File: src/rtl/dvp_pkg.sv
// Shared definitions for the DVP camera init sequencer: table entry markers,
// state encoding and the entry decoder.
package dvp_pkg;

  localparam logic [7:0] SEQ_REG_END   = 8'hFF;
  localparam logic [7:0] SEQ_VAL_END   = 8'hFF;
  localparam logic [7:0] SEQ_REG_DELAY = 8'hFE;
  localparam logic [7:0] DVP_DEV_ADDR  = 8'h42;

  typedef enum logic [2:0] {
    ST_IDLE     = 3'd0,
    ST_READ     = 3'd1,
    ST_ISSUE    = 3'd2,
    ST_WAIT_RSP = 3'd3,
    ST_DELAY    = 3'd4,
    ST_DONE     = 3'd5,
    ST_FAIL     = 3'd6
  } seq_state_e;

  typedef enum logic [1:0] {
    ENT_WRITE = 2'd0,
    ENT_DELAY = 2'd1,
    ENT_END   = 2'd2
  } entry_kind_e;

  function automatic entry_kind_e decode_entry(input logic [15:0] entry);
    entry_kind_e kind;
    if ((entry[15:8] == SEQ_REG_END) && (entry[7:0] == SEQ_VAL_END)) begin
      kind = ENT_END;
    end else if (entry[15:8] == SEQ_REG_DELAY) begin
      kind = ENT_DELAY;
    end else begin
      kind = ENT_WRITE;
    end
    return kind;
  endfunction

endpackage

File: src/rtl/dvp_ms_timer.sv
// Millisecond delay timer: a 1 ms prescaler feeding an 8-bit ms down-counter.
// expired is high in the last clock of the loaded interval (ms * CLK_FREQ_HZ/1000 clks).
module dvp_ms_timer #(
  parameter int CLK_FREQ_HZ = 25000000
) (
  input  logic       clk,
  input  logic       reset_n,
  input  logic       load,
  input  logic [7:0] ms,
  output logic       expired
);

  localparam int PRESC = CLK_FREQ_HZ / 1000;
  localparam int PW    = (PRESC > 1) ? $clog2(PRESC) : 1;
  localparam logic [PW-1:0] PRE_TOP  = PW'(PRESC - 1);
  localparam logic [PW-1:0] PRE_ZERO = {PW{1'b0}};

  logic [PW-1:0] pre_r;
  logic [7:0]    ms_r;
  logic          run_r;

  assign expired = run_r && (ms_r == 8'd1) && (pre_r == PRE_ZERO);

  // Prescaler and ms counter; a load restarts the prescaler from the top.
  always_ff @(posedge clk) begin
    if (!reset_n) begin
      pre_r <= PRE_ZERO;
      ms_r  <= 8'd0;
      run_r <= 1'b0;
    end else if (load) begin
      pre_r <= PRE_TOP;
      ms_r  <= ms;
      run_r <= (ms != 8'd0);
    end else if (run_r) begin
      if (pre_r == PRE_ZERO) begin
        pre_r <= PRE_TOP;
        ms_r  <= ms_r - 8'd1;
        run_r <= (ms_r != 8'd1);
      end else begin
        pre_r <= pre_r - PW'(1);
      end
    end else begin
      pre_r <= pre_r;
    end
  end

endmodule

File: src/rtl/dvp_sccb_init_seq.sv
// Table-driven SCCB init sequencer: walks {reg, value} entries from a registered
// ROM and issues writes, ms delays and end markers, retrying NACKed writes.
module dvp_sccb_init_seq
  import dvp_pkg::*;
#(
  parameter int         ROM_AW      = 8,
  parameter int         CLK_FREQ_HZ = 25000000,
  parameter logic [7:0] DEV_ADDR    = DVP_DEV_ADDR,
  parameter int         MAX_RETRY   = 3
) (
  input  logic              clk,
  input  logic              reset_n,
  input  logic              start,
  output logic              busy,
  output logic              done,
  output logic              error,
  output logic [ROM_AW-1:0] err_index,
  output logic [ROM_AW-1:0] rom_addr,
  input  logic [15:0]       rom_rddata,
  output logic              cmd_valid,
  input  logic              cmd_ready,
  output logic [7:0]        cmd_dev,
  output logic [7:0]        cmd_reg,
  output logic [7:0]        cmd_data,
  input  logic              rsp_valid,
  input  logic              rsp_err
);

  localparam int RW = $clog2(MAX_RETRY + 1) + 1;
  localparam logic [RW-1:0]     RETRY_MAX = RW'(MAX_RETRY);
  localparam logic [ROM_AW-1:0] PTR_LAST  = {ROM_AW{1'b1}};
  localparam logic [ROM_AW-1:0] PTR_ZERO  = {ROM_AW{1'b0}};

  seq_state_e        state_r, state_nxt_s, adv_state_s;
  entry_kind_e       entry_kind_s;
  logic [ROM_AW-1:0] ptr_r, ptr_nxt_s, ptr_adv_s;
  logic [ROM_AW-1:0] err_index_r, err_index_nxt_s;
  logic              rd_phase_r, rd_phase_nxt_s;
  logic [RW-1:0]     retry_r, retry_nxt_s;
  logic [7:0]        cmd_reg_r, cmd_reg_nxt_s, cmd_data_r, cmd_data_nxt_s;
  logic              busy_r, done_r, error_r, cmd_valid_r;
  logic              timer_load_s, timer_expired_s;

  dvp_ms_timer #(
    .CLK_FREQ_HZ (CLK_FREQ_HZ)
  ) u_ms_timer (
    .clk     (clk),
    .reset_n (reset_n),
    .load    (timer_load_s),
    .ms      (rom_rddata[7:0]),
    .expired (timer_expired_s)
  );

  // The table ends at the last address even without an END entry; never wrap.
  assign ptr_adv_s   = (ptr_r == PTR_LAST) ? ptr_r : (ptr_r + ROM_AW'(1));
  assign adv_state_s = (ptr_r == PTR_LAST) ? ST_DONE : ST_READ;

  // Next-state and datapath decode.
  always_comb begin
    state_nxt_s     = state_r;
    ptr_nxt_s       = ptr_r;
    rd_phase_nxt_s  = rd_phase_r;
    retry_nxt_s     = retry_r;
    cmd_reg_nxt_s   = cmd_reg_r;
    cmd_data_nxt_s  = cmd_data_r;
    err_index_nxt_s = err_index_r;
    timer_load_s    = 1'b0;
    entry_kind_s    = decode_entry(rom_rddata);
    case (state_r)
      ST_IDLE, ST_DONE, ST_FAIL: begin
        if (start) begin
          state_nxt_s    = ST_READ;
          ptr_nxt_s      = PTR_ZERO;
          rd_phase_nxt_s = 1'b0;
          retry_nxt_s    = {RW{1'b0}};
        end else begin
          state_nxt_s = state_r;
        end
      end
      ST_READ: begin
        // Phase 0 lets the address settle into the ROM; phase 1 sees its data.
        if (!rd_phase_r) begin
          rd_phase_nxt_s = 1'b1;
        end else begin
          rd_phase_nxt_s = 1'b0;
          case (entry_kind_s)
            ENT_END: begin
              state_nxt_s = ST_DONE;
            end
            ENT_DELAY: begin
              if (rom_rddata[7:0] == 8'd0) begin
                state_nxt_s = adv_state_s;
                ptr_nxt_s   = ptr_adv_s;
              end else begin
                state_nxt_s  = ST_DELAY;
                timer_load_s = 1'b1;
              end
            end
            default: begin
              state_nxt_s    = ST_ISSUE;
              cmd_reg_nxt_s  = rom_rddata[15:8];
              cmd_data_nxt_s = rom_rddata[7:0];
            end
          endcase
        end
      end
      ST_ISSUE: begin
        if (cmd_ready) begin
          state_nxt_s = ST_WAIT_RSP;
        end else begin
          state_nxt_s = ST_ISSUE;
        end
      end
      ST_WAIT_RSP: begin
        if (!rsp_valid) begin
          state_nxt_s = ST_WAIT_RSP;
        end else if (!rsp_err) begin
          retry_nxt_s = {RW{1'b0}};
          state_nxt_s = adv_state_s;
          ptr_nxt_s   = ptr_adv_s;
        end else if (retry_r < RETRY_MAX) begin
          retry_nxt_s = retry_r + RW'(1);
          state_nxt_s = ST_ISSUE;
        end else begin
          err_index_nxt_s = ptr_r;
          state_nxt_s     = ST_FAIL;
        end
      end
      ST_DELAY: begin
        if (timer_expired_s) begin
          state_nxt_s = adv_state_s;
          ptr_nxt_s   = ptr_adv_s;
        end else begin
          state_nxt_s = ST_DELAY;
        end
      end
      default: begin
        state_nxt_s = ST_IDLE;
      end
    endcase
  end

  // State, datapath and flag registers; flags are decoded from the next state.
  always_ff @(posedge clk) begin
    if (!reset_n) begin
      state_r     <= ST_IDLE;
      ptr_r       <= PTR_ZERO;
      rd_phase_r  <= 1'b0;
      retry_r     <= {RW{1'b0}};
      cmd_reg_r   <= 8'd0;
      cmd_data_r  <= 8'd0;
      err_index_r <= PTR_ZERO;
      busy_r      <= 1'b0;
      done_r      <= 1'b0;
      error_r     <= 1'b0;
      cmd_valid_r <= 1'b0;
    end else begin
      state_r     <= state_nxt_s;
      ptr_r       <= ptr_nxt_s;
      rd_phase_r  <= rd_phase_nxt_s;
      retry_r     <= retry_nxt_s;
      cmd_reg_r   <= cmd_reg_nxt_s;
      cmd_data_r  <= cmd_data_nxt_s;
      err_index_r <= err_index_nxt_s;
      busy_r      <= (state_nxt_s == ST_READ) || (state_nxt_s == ST_ISSUE) ||
                     (state_nxt_s == ST_WAIT_RSP) || (state_nxt_s == ST_DELAY);
      done_r      <= (state_nxt_s == ST_DONE);
      error_r     <= (state_nxt_s == ST_FAIL);
      cmd_valid_r <= (state_nxt_s == ST_ISSUE);
    end
  end

  assign busy      = busy_r;
  assign done      = done_r;
  assign error     = error_r;
  assign err_index = err_index_r;
  assign rom_addr  = ptr_r;
  assign cmd_valid = cmd_valid_r;
  assign cmd_dev   = DEV_ADDR;
  assign cmd_reg   = cmd_reg_r;
  assign cmd_data  = cmd_data_r;

endmodule

File: config.mk
export PLATFORM = ihp-sg13g2
export DESIGN_NAME = dvp_sccb_init_seq
export DESIGN_NICKNAME = d
export VERILOG_FILES = /design/src/rtl/dvp_pkg.sv /design/src/rtl/dvp_ms_timer.sv /design/src/rtl/dvp_sccb_init_seq.sv
export SDC_FILE = /design/constraint.sdc
export NUM_CORES = 1
export LEC_CHECK = 0
export ABC_AREA = 1
export BUFFER_PORTS_ARGS = -buffer_cell sg13g2_buf_2
export CELL_PAD_IN_SITES_DETAIL_PLACEMENT = 0
export CELL_PAD_IN_SITES_GLOBAL_PLACEMENT = 2
export CORE_MARGIN = 24
export CORE_UTILIZATION = 38
export CTS_CLUSTER_SIZE = 4
export DETAILED_ROUTE_END_ITERATION = 7
export PLACE_DENSITY = 0.88
export SYNTH_ARGS = -nofsm -noshare
export SYNTH_HDL_FRONTEND = slang
export SYNTH_SLANG_ARGS = --single-unit
export TNS_END_PERCENT = 20
File: constraint.sdc
create_clock -name clk -period 2.5 [get_ports clk]
set_input_delay 0.125 -clock clk [delete_from_list [all_inputs] [get_ports clk]]
set_output_delay 0.125 -clock clk [all_outputs]
set_load 0.02 [all_outputs]
==> impl_results.md, run 1 <==
- Status: complete, but fails checks
- Failing checks: fanout limit
- Top reg by flops: u_ms_timer.pre_r
- Metal4 Routed Length: 76 um
- Crit path DAT: 1.83 ns
- Share of layout cells above drive strength 1: 0.163
- Final Critical Period: 1.62 ns
- Vias in the first global route: 3366
- Hold Path Cell Cnt: 3
- Clk_skew: 0.00347 ns
- Startpoint types: input port
- Slew @ Worst Pin: 0.363 ns
- Synthesis Warnings: 1
- Vias: 3174
- Routed wire length: 12800 um
- Critical path class: in2reg
- Final Worst Setup Slack: 0.878 ns
- Place WS: 0.922 ns
- Max Slew Vio Count: 0
- Dpl hpwl: 10100 um
- Synthesis-stage register bit count: 67
- Nets@finish: 632
- Die area: 32100 um^2
- Die X: 179 um
- Final cycle utilization of the critical path: 0.649
- Max-fanout violation count: 1
- Largest net degree at the start of global routing: 17
- Row count: 34
- Die height: 179 um
- CTS tree: built
- Top cells by area, synth: dfrbpq_1 (50%), a21oi_1 (9.0%), inv_1 (6.0%)
- Total design power: 2750 uW
- Num ports: 66
- Max IR drop VDD: 0.0282 V
- DRT Pass-1 Iters: 4
- Sequential-to-total area share from yosys stat: 0.503
- Crit Reg-Reg Endpoint: cmd_data[3]
- GRT Util Overall: 0.0562
- First-pass GRT wire length: 20300 um
- Area delta synth->final: 23.6%
- Critical path endpoint category: flop
- # fillers: 1048
- Wl on Metal2: 6380 um
- Gate Count Post-Synth: 460
- Area leader, netlist: dfrbpq_1
- Fmax: 617 MHz
- Hold WC Path Type: in2reg
- Wire length on Metal3: 6310 um
- Critical path required time: 2.71 ns
- Max_slew headroom: 0.855
- Setup TNS: 0 ns
- IO buf count: 57
- CP Max Fanout: 8
- Core ar.: 16800 um^2
- Mean Syn Cell Area: 14.2 um^2
- Residual DRC: 0
- Worst-Skew Late Latency: 0.33 ns
- Register-to-register setup slack: 0.91 ns
- Tap cells: 0
- Clk buf depth: 2
- Ys flop type: dfrbpq_1
- Synthesized area: 6530 um^2
- Leak pwr: 0.578 uW
- Wire per inst: 20.6 um
- Grt ovf: 0
- Initial Util: 0.388
- CTS Buf Count: 17
- Reg2reg start: state_r[0]
- Root Driver: buf_4
- Hold endpoint: cmd_reg[4]
- Iter 0 DRT Violations: 86
- Placed cell areas: 7530 um^2
- Worst-path clk slew: 0.03 ns
- Number of setup violations in the final report: 0
- Reg2Reg Depth: 9
- Max-cap violation count: 0
- Depth of the CTS H-tree: 4
- Unique cell type count in the Yosys netlist: 31
- RSZ-0062 raised after global routing: no
- Initial antenna violation count: 0
- Post-DRT Antenna Nets: 0
- Post-CTS Setup Bufs: 0
- N_diodes: 0
- Hold Vio Cnt, Final: 0
- Post-route cell area: 8070 um^2
- Synth top cells by count: inv_1 (72), dfrbpq_1 (67), a21oi_1 (65), nand2_1 (54), nor2_1 (43)
- Clock Sinks: 67
- Via density: 5.11
- Largest register FFs: 15
- WHS: 0.0221 ns
- P per Cell Area: 341 nW/um^2
- Most frequent cell after synthesis: inv_1
- Synth top area share: 0.503
- Hold Startpoint: rom_rddata[12]
- Gp weighted congestion: 0.525
[cells by family (layout without fill, tap and decap cells)]
kind of cell | count (synthesis) | in the layout | share of synthesized area
other cells | 2 | 75 | 0.00222
buf+inv | 96 | 184 | 0.0898
flops | 67 | 67 | 0.503
compound gates | 114 | 114 | 0.162
xor+xnor | 7 | 7 | 0.0156
simple gates | 174 | 174 | 0.227
[per-stage QoR]
step	cells	utilization
floorplan	533	-
global placement	586	0.447
detailed placement	586	0.447
CTS	619	0.477
global route	621	0.479
finish	621	0.479
[cells in the final DEF, fill, tap and decap left out]
cell | Yosys | layout
o21ai_1 | 41 | 41
nor3_2 | 3 | 3
tiehi | 1 | 69
buf_8 | 1 | 16
and3_1 | 1 | 1
nand2b_1 | 6 | 6
nand2_1 | 54 | 54
nand3_1 | 17 | 17
and2_1 | 5 | 5
a21o_1 | 2 | 2
buf_1 | 19 | 18
dlygate4sd3_1 | 0 | 5
or3_1 | 1 | 1
dfrbpq_1 | 67 | 67
nor4_1 | 2 | 2
buf_4 | 0 | 1
a21oi_1 | 65 | 65
nor2b_1 | 4 | 4
xor2_1 | 3 | 3
a21oi_2 | 2 | 2
inv_1 | 72 | 85
nor2_2 | 11 | 11
or2_1 | 1 | 1
nor2b_2 | 3 | 3
nor3_1 | 13 | 13
buf_2 | 2 | 57
inv_2 | 2 | 2
nand4_1 | 4 | 4
nor2_1 | 43 | 43
a22oi_1 | 4 | 4
tielo | 1 | 6
nand2_2 | 6 | 6
xnor2_1 | 4 | 4
[power by group]
group | internal [uW] | switching, uW | total [uW]
clock network | 497 | 321 | 819
logic | 121 | 234 | 355
registers | 1550 | 28.7 | 1580
total | 2160 | 584 | 2750
[repair_timing]
action,in CTS,in global routing
hold buffers,3,2
hold endpoints to repair,3,2
gates resized for setup,0,0
[area by class of cell]
class                           count  area [um^2]  share of cell area
Sequential cell                    67         3280               0.407
Multi-Input combinational cell    295         2650               0.328
Clock buffer                       17          392              0.0486
Inverter                           74          406              0.0504
Tie cell                           75          544              0.0674
Clock inverter                     13         70.8             0.00877
Timing Repair Buffer               80          729              0.0904
[worst max-delay path by stage]
| stage | from | endpoint | slack (ns) |
|---|---|---|---|
| 4_1_cts | rom_rddata[14] | u_ms_timer.ms_r[2] | 0.91 |
| 2_1_floorplan | rom_addr[1] | busy | 1.23 |
| 3_5_place_dp | rom_rddata[15] | u_ms_timer.ms_r[2] | 0.92 |
| 5_1_grt | state_r[0] | cmd_data[2] | 0.72 |
| 3_3_place_gp | state_r[0] | cmd_data[4] | 0.93 |
| 6_report | rom_rddata[14] | u_ms_timer.ms_r[3] | 0.88 |
[worst max-delay path, cell delays in order]
cell and delay [ns]:
dlygate4sd3_1 0.35, buf_2 0.08, nand4_1 0.18, nor2b_1 0.18, inv_1 0.07, nor2_1 0.09
nand2_1 0.16, inv_2 0.06, buf_1 0.14, buf_1 0.17, nor2_1 0.06, a22oi_1 0.07
a21oi_1 0.07
[routing by layer]
metal | vias to the layer above | part of all wire | GRT usage
Metal5 | - | 0 | 0
Metal2 | 1399 | 0.50 | 0.128
Metal3 | 18 | 0.49 | 0.100
Metal1 | 1757 | - | -
Metal4 | 0 | 0.0060 | 0
Power figures use the tool's default switching activity.
==> run 2: changes to the inputs <==
--- a/config.mk
+++ b/config.mk
@@ -10,10 +10,10 @@
 export CELL_PAD_IN_SITES_DETAIL_PLACEMENT = 0
 export CELL_PAD_IN_SITES_GLOBAL_PLACEMENT = 2
 export CORE_MARGIN = 24
-export CORE_UTILIZATION = 38
+export CORE_UTILIZATION = 36
 export CTS_CLUSTER_SIZE = 4
 export DETAILED_ROUTE_END_ITERATION = 7
-export PLACE_DENSITY = 0.88
+export PLACE_DENSITY = 0.84
 export SYNTH_ARGS = -nofsm -noshare
 export SYNTH_HDL_FRONTEND = slang
 export SYNTH_SLANG_ARGS = --single-unit
==> constraint.sdc (replaced) <==
create_clock -name clk -period 1.7 [get_ports clk]
set_input_delay 0.085 -clock clk [delete_from_list [all_inputs] [get_ports clk]]
set_output_delay 0.085 -clock clk [all_outputs]
set_load 0.02 [all_outputs]
==> impl_results.md, run 2 (synthesis results as in run 1) <==
- Worst-path clk slew: 0.03 ns (about the same)
- CTS Buf Count: 17 (unchanged)
- Share of layout cells above drive strength 1: 0.161 (-0.00115)
- Die X: 183 um (+2.0%)
- CP Max Fanout: 7 (-1)
- Die area: 33400 um^2 (+4.0%)
- Clk_skew: 0.0110 ns (+0.00751 ns)
- Area delta synth->final: 28.1%
- Max_slew headroom: 0.907 (+0.0518)
- Fmax: 676 MHz
- # fillers: 1082 (+3.2%)
- Tap cells: 0 (unchanged)
- P_int: 3210 uW (+48%)
- Initial Util: 0.378 (-0.00969)
- Critical path class: reg2reg
- Routed wire length: 13200 um (+3.8%)
- Crit Reg-Reg Endpoint: rom_addr[2]
- DRT Pass-1 Iters: 4 (unchanged)
- P per Cell Area: 488 nW/um^2 (+43%)
- CTS tree: built
- Post-DRT Antenna Nets: 0 (unchanged)
- Via density: 5.02 (-1.7%)
- Switch share: 0.214 (+0.00155)
- Die height: 183 um (+2.0%)
- Total design power: 4080 uW (+48%)
- Leak pwr: 0.585 uW (+1.3%)
- Core ar.: 17300 um^2 (+2.6%)
- Largest net degree at the start of global routing: 17 (unchanged)
- Vias: 3234 (+1.9%)
- GRT Util Overall: 0.0566 (+0.000410)
- WHS: 0.0514 ns (+0.0293 ns)
- Reg2reg start: rom_addr[1]
- Clock power share: 0.297 (about the same)
- Largest register FFs: 15 (unchanged)
- P_sw: 874 uW (+50%)
- Gp weighted congestion: 0.540 (+3.0%)
- Clock Sinks: 67 (unchanged)
- Max-fanout violation count: 1 (unchanged)
- Startpoint types: flop
- Max Slew Vio Count: 0 (unchanged)
- Nets@finish: 655 (+3.6%)
- Top reg by flops: u_ms_timer.pre_r
- Hold Vio Cnt, Final: 0 (unchanged)
- Final Worst Setup Slack: 0.221 ns (-0.657 ns)
- Reg2Reg Depth: 12 (+3)
- Max-cap violation count: 0 (unchanged)
- Hold WC Path Type: in2reg
- Iter 0 DRT Violations: 122 (+42%)
- Commonest non-fill, non-tap cell in the layout: inv_1
- Final Critical Period: 1.48 ns
- Depth of the CTS H-tree: 4 (unchanged)
- Part of the power in registers: 0.569 (-0.004)
- First-pass GRT wire length: 21400 um (+5.3%)
- Post-route cell area: 8360 um^2 (+3.6%)
- Most frequent cells in the layout: inv_1 (85), tiehi (69), dfrbpq_1 (67), a21oi_1 (65), buf_2 (59)
- Number of setup violations in the final report: 0 (unchanged)
- Residual DRC: 0 (unchanged)
- Root Driver: buf_4
- Row count: 34 (unchanged)
- Num ports: 66 (unchanged)
- Slew @ Worst Pin: 0.233 ns (-0.130 ns)
- Dpl hpwl: 10300 um (+2.5%)
- Register-to-register setup slack: 0.22 ns (-0.69 ns)
- N_diodes: 0 (unchanged)
- RSZ-0062 raised after global routing: no
- Hold Path Cell Cnt: 3 (unchanged)
- Comb pwr share: 0.135 (+0.006)
- Status: complete, but fails checks
- Hold endpoint: retry_r[1]
- Failing checks: fanout limit
- Wire per inst: 20.6 um (about the same)
- Setup TNS: 0 ns (unchanged)
- Final cycle utilization of the critical path: 0.870
- Initial antenna violation count: 0 (unchanged)
- Hold Startpoint: rsp_err
- Clk buf depth: 2 (unchanged)
- Critical path endpoint category: flop
- Vias in the first global route: 3442 (+2.3%)
- Max IR drop VDD: 0.00769 V (-73%)
- Placed cell areas: 7580 um^2 (+0.70%)
- Worst-Skew Late Latency: 0.34 ns (about the same)
- Critical path required time: 1.93 ns (-0.78 ns)
- Grt ovf: 0 (unchanged)
- Crit path DAT: 1.71 ns (-0.12 ns)
- IO buf count: 57 (unchanged)
- Place WS: 0.177 ns (-0.745 ns)
-- run 2: changes by cell type in the layout (fill, tap and decap cells not counted) --
cell,change
buf_1,+8
buf_2,+2
dlygate4sd3_1,+13
nand2_1,-1
nand2_2,+1
-- run 2: worst max path at each step --
stage                 from          end  slack [ns]  cells past startpoint
5_1_grt        rom_addr[1]         busy        0.02                     14
2_1_floorplan  rom_addr[1]         busy        0.43                     13
3_5_place_dp   rom_addr[1]         busy        0.18                     13
4_1_cts        rom_addr[1]         busy        0.16                     13
3_3_place_gp   rom_addr[0]         busy        0.16                     13
6_report       rom_addr[1]  rom_addr[2]        0.22                     12
-- run 2: through the flow --
step,util,std cells
5_1_grt,0.484,644
3_3_place_gp,0.439,593
4_1_cts,0.482,640
3_5_place_dp,0.439,593
2_1_floorplan,-,533
6_report,0.484,644
-- run 2: final cells by class --
class                      count  area (um^2)  area share
clock buffer                  17          392      0.0469
timing repair buffer         103         1020       0.122
sequential                    67         3280       0.392
inverter                      74          406      0.0486
multi-input combinational    295         2650       0.317
clock inverter                13         70.8     0.00846
tie                           75          544      0.0651
-- run 2: power groups by stage --
stage	registers, uW	clock network [uW]	logic, uW
after floorplan	2380	0	331
after global placement	2340	0	527
after detailed placement	2340	0	527
after CTS	2320	1250	554
after global routing	2330	1330	626
final	2320	1210	550
-- run 2: worst max-delay path, cell delays in order, from the launching register on --
cell and delay, ns:
dfrbpq_1 0.22, nand2_2 0.10, nor3_2 0.11, nand2_2 0.09, nor2_2 0.12, nand3_1 0.13
buf_2 0.12, a21o_1 0.11, nand2_2 0.07, buf_2 0.14, nor2_1 0.05, a21oi_1 0.06
nor2_1 0.04
-- run 2: metal layers --
metal	wire, um	track usage	share of wire	up-vias
Metal1	-	-	-	1811
Metal2	6680	0.131	0.50	1396
Metal3	6470	0.0988	0.49	27
Metal4	100	0	0.0075	0
Metal5	0	0	0	-
-- run 2: what timing repair did --
| action | in CTS | in global routing |
|---|---|---|
| setup endpoints to repair | 0 | 2 |
| setup buffers | 0 | 3 |
| endpoints found under the hold margin | 22 | 3 |
| hold buffers | 17 | 1 |
| resized for setup | 0 | 1 |
==> run 3: changes to the inputs <==
==> constraint.sdc (replaced) <==
create_clock -name clk -period 1.52 [get_ports clk]
set_input_delay 0 -clock clk [delete_from_list [all_inputs] [get_ports clk]]
set_output_delay 0 -clock clk [all_outputs]
set_load 0.02 [all_outputs]
==> impl_results.md, run 3 (synthesis results as in run 1) <==
- Status: complete, but fails checks
- Failing checks: fanout limit
- Hold Startpoint: cmd_ready
- Die height: 183 um (unchanged)
- RSZ-0062 raised after global routing: yes
- Residual DRC: 0 (unchanged)
- Most frequent cells in the layout: inv_1 (85), tiehi (69), a21oi_1 (65), dfrbpq_1 (64), buf_2 (62)
- N_diodes: 0 (unchanged)
- Buffers & Inverters on Critical Path: 1 (-1)
- Root Driver: buf_4
- Max IR drop VDD: 0.00669 V (-13%)
- Row count: 34 (unchanged)
- Hold endpoint: state_r[0]
- Max-cap violation count: 0 (unchanged)
- Wire per inst: 20.4 um (-0.88%)
- Critical path endpoint category: flop
- Final cycle utilization of the critical path: 0.917 (+0.0468)
- Register-to-register setup slack: 0.13 ns (-0.09 ns)
- Startpoint types: flop
- Critical path class: reg2reg
- P_int: 3620 uW (+13%)
- Max-fanout violation count: 1 (unchanged)
- CTS Buf Count: 17 (unchanged)
- Dpl hpwl: 10400 um (+0.94%)
- Comb pwr share: 0.143 (+0.008)
- IO buf count: 57 (unchanged)
- Crit path DAT: 1.61 ns (-0.10 ns)
- CTS tree: built
- Max stage delay on crit path: 0.20 ns (-0.02 ns)
- Worst path slowest cell: dfrbpq_2
- Fin util: 0.497 (+0.0127)
- Via density: 5.06 (+0.76%)
- WHS: 0.112 ns (+0.0608 ns)
- GRT Util Overall: 0.0565 (-0.0000879)
- Iter 0 DRT Violations: 152 (+25%)
- Area delta synth->final: 31.5%
- Routed wire length: 13600 um (+2.5%)
- Grt ovf: 0 (unchanged)
- Depth of the CTS H-tree: 4 (unchanged)
- Initial Util: 0.378 (unchanged)
- Commonest non-fill, non-tap cell in the layout: inv_1
- Clk_skew: 0.00465 ns (-0.00634 ns)
- Core ar.: 17300 um^2 (unchanged)
- Hold WC Path Type: in2reg
- Fmax: 718 MHz (+6.1%)
- Clk buf depth: 2 (unchanged)
- Share of layout cells above drive strength 1: 0.171 (+0.00968)
- Vias: 3370 (+4.2%)
- Post-DRT Antenna Nets: 0 (unchanged)
- Part of the power in registers: 0.562 (-0.007)
- Final Critical Period: 1.39 ns (-0.0855 ns)
- First-pass GRT wire length: 21600 um (+0.81%)
- Placed cell count: 602 (+1.5%)
- Number of setup violations in the final report: 0 (unchanged)
- Leak pwr: 0.580 uW (-0.99%)
- Gp weighted congestion: 0.538 (-0.48%)
- Place WS: 0.0356 ns (-0.142 ns)
- Worst-path clk slew: 0.03 ns (about the same)
- Switch share: 0.216 (+0.00241)
- Largest register FFs: 15 (unchanged)
- Hold Path Cell Cnt: 6 (+3)
- Final non-filler cell total: 666 (+3.4%)
- Reg2Reg Depth: 13 (+1)
- Num ports: 66 (unchanged)
- Top reg by flops: u_ms_timer.pre_r
- Nets@finish: 677 (+3.4%)
- Kind of cell adding the most delay to the critical path: simple AND/OR/NAND/NOR gates
- Final Worst Setup Slack: 0.126 ns (-0.0945 ns)
- DRT Pass-1 Iters: 4 (unchanged)
- Die X: 183 um (unchanged)
- Worst-Skew Late Latency: 0.33 ns (about the same)
- Clock power share: 0.295 (-0.002)
- Initial antenna violation count: 0 (unchanged)
- CP Cell Sequence: nand2_2 -> nor3_2 -> nand2_2 -> nor2_2 -> nand3_1 -> buf_1 -> nand2_1 -> nand2_1 -> nor2b_2 -> nand2_2 -> nand3_1 -> nand2_1 -> nor2_1
- Clock Sinks: 67 (unchanged)
- P_sw: 1000 uW (+14%)
- Max_slew headroom: 0.913 (+0.00589)
- Crit Reg-Reg Endpoint: busy
- Hold Vio Cnt, Final: 0 (unchanged)
- Vias in the first global route: 3504 (+1.8%)
- Largest net degree at the start of global routing: 17 (unchanged)
- Critical path required time: 1.74 ns (-0.19 ns)
- Slew @ Worst Pin: 0.219 ns (-0.0148 ns)
- Tap cells: 0 (unchanged)
- Max Slew Vio Count: 0 (unchanged)
- Reg2reg start: rom_addr[0]
- CP Max Fanout: 4 (-3)
- Die area: 33400 um^2 (unchanged)
- P per Cell Area: 538 nW/um^2 (+10%)
## run 3: worst max-delay path by stage
| stage | from | endpoint | slack, ns | cells past startpoint |
|---|---|---|---|---|
| 2_1_floorplan | rom_addr[1] | busy | 0.25 | 13 |
| 3_3_place_gp | rom_addr[1] | rom_addr[2] | 0.06 | 11 |
| 3_5_place_dp | rom_addr[1] | rom_addr[2] | 0.04 | 11 |
| 4_1_cts | rom_addr[1] | rom_addr[5] | 0.02 | 10 |
| 5_1_grt | rom_addr[0] | busy | -0.03 | 13 |
| 6_report | rom_addr[0] | busy | 0.13 | 13 |
## run 3: final cells by class
type,instances,area [um^2]
Tie cell,75,544
Clock buffer,17,392
Inverter,74,406
Multi-Input combinational cell,295,2660
Sequential cell,67,3290
Clock inverter,13,70.8
Timing Repair Buffer,125,1220
Fill cell,1064,8690
## run 3: per-layer routing
metal   routed length, um  track usage  up-vias
Metal4                163            0        0
Metal5                  0            0        -
Metal2               7000        0.133     1484
Metal1                  -            -     1851
Metal3               6420       0.0967       35
## run 3: worst min-delay path, stage by stage
cell and delay (ns):
buf_2 0.05, a22oi_1 0.06, and2_1 0.09, nand3_1 0.06
inv_1 0.06, nor2_1 0.06
## run 3: metrics by stage
stage               cell area, um^2  TNS [ns]  power (uW)
global route                   8580   -0.0756        4830
CTS                            8450         0        4620
global placement               7660         0        3210
detailed placement             7660         0        3210
finish                         8580         0        4620
floorplan                      7060         0        3030
## run 3: what timing repair did
action / in CTS / in global routing
setup endpoints to repair: 0 / 26
setup buffers: 0 / 14
resized for setup: 0 / 11
hold buffers: 20 / 0
endpoints found under the hold margin: 32 / 0
## run 3: power by group through the flow
stage | clock network [uW] | registers [uW] | logic [uW]
2_1_floorplan | 0 | 2660 | 370
3_3_place_gp | 0 | 2620 | 590
3_5_place_dp | 0 | 2620 | 594
4_1_cts | 1390 | 2590 | 630
5_1_grt | 1480 | 2600 | 748
6_report | 1360 | 2600 | 662
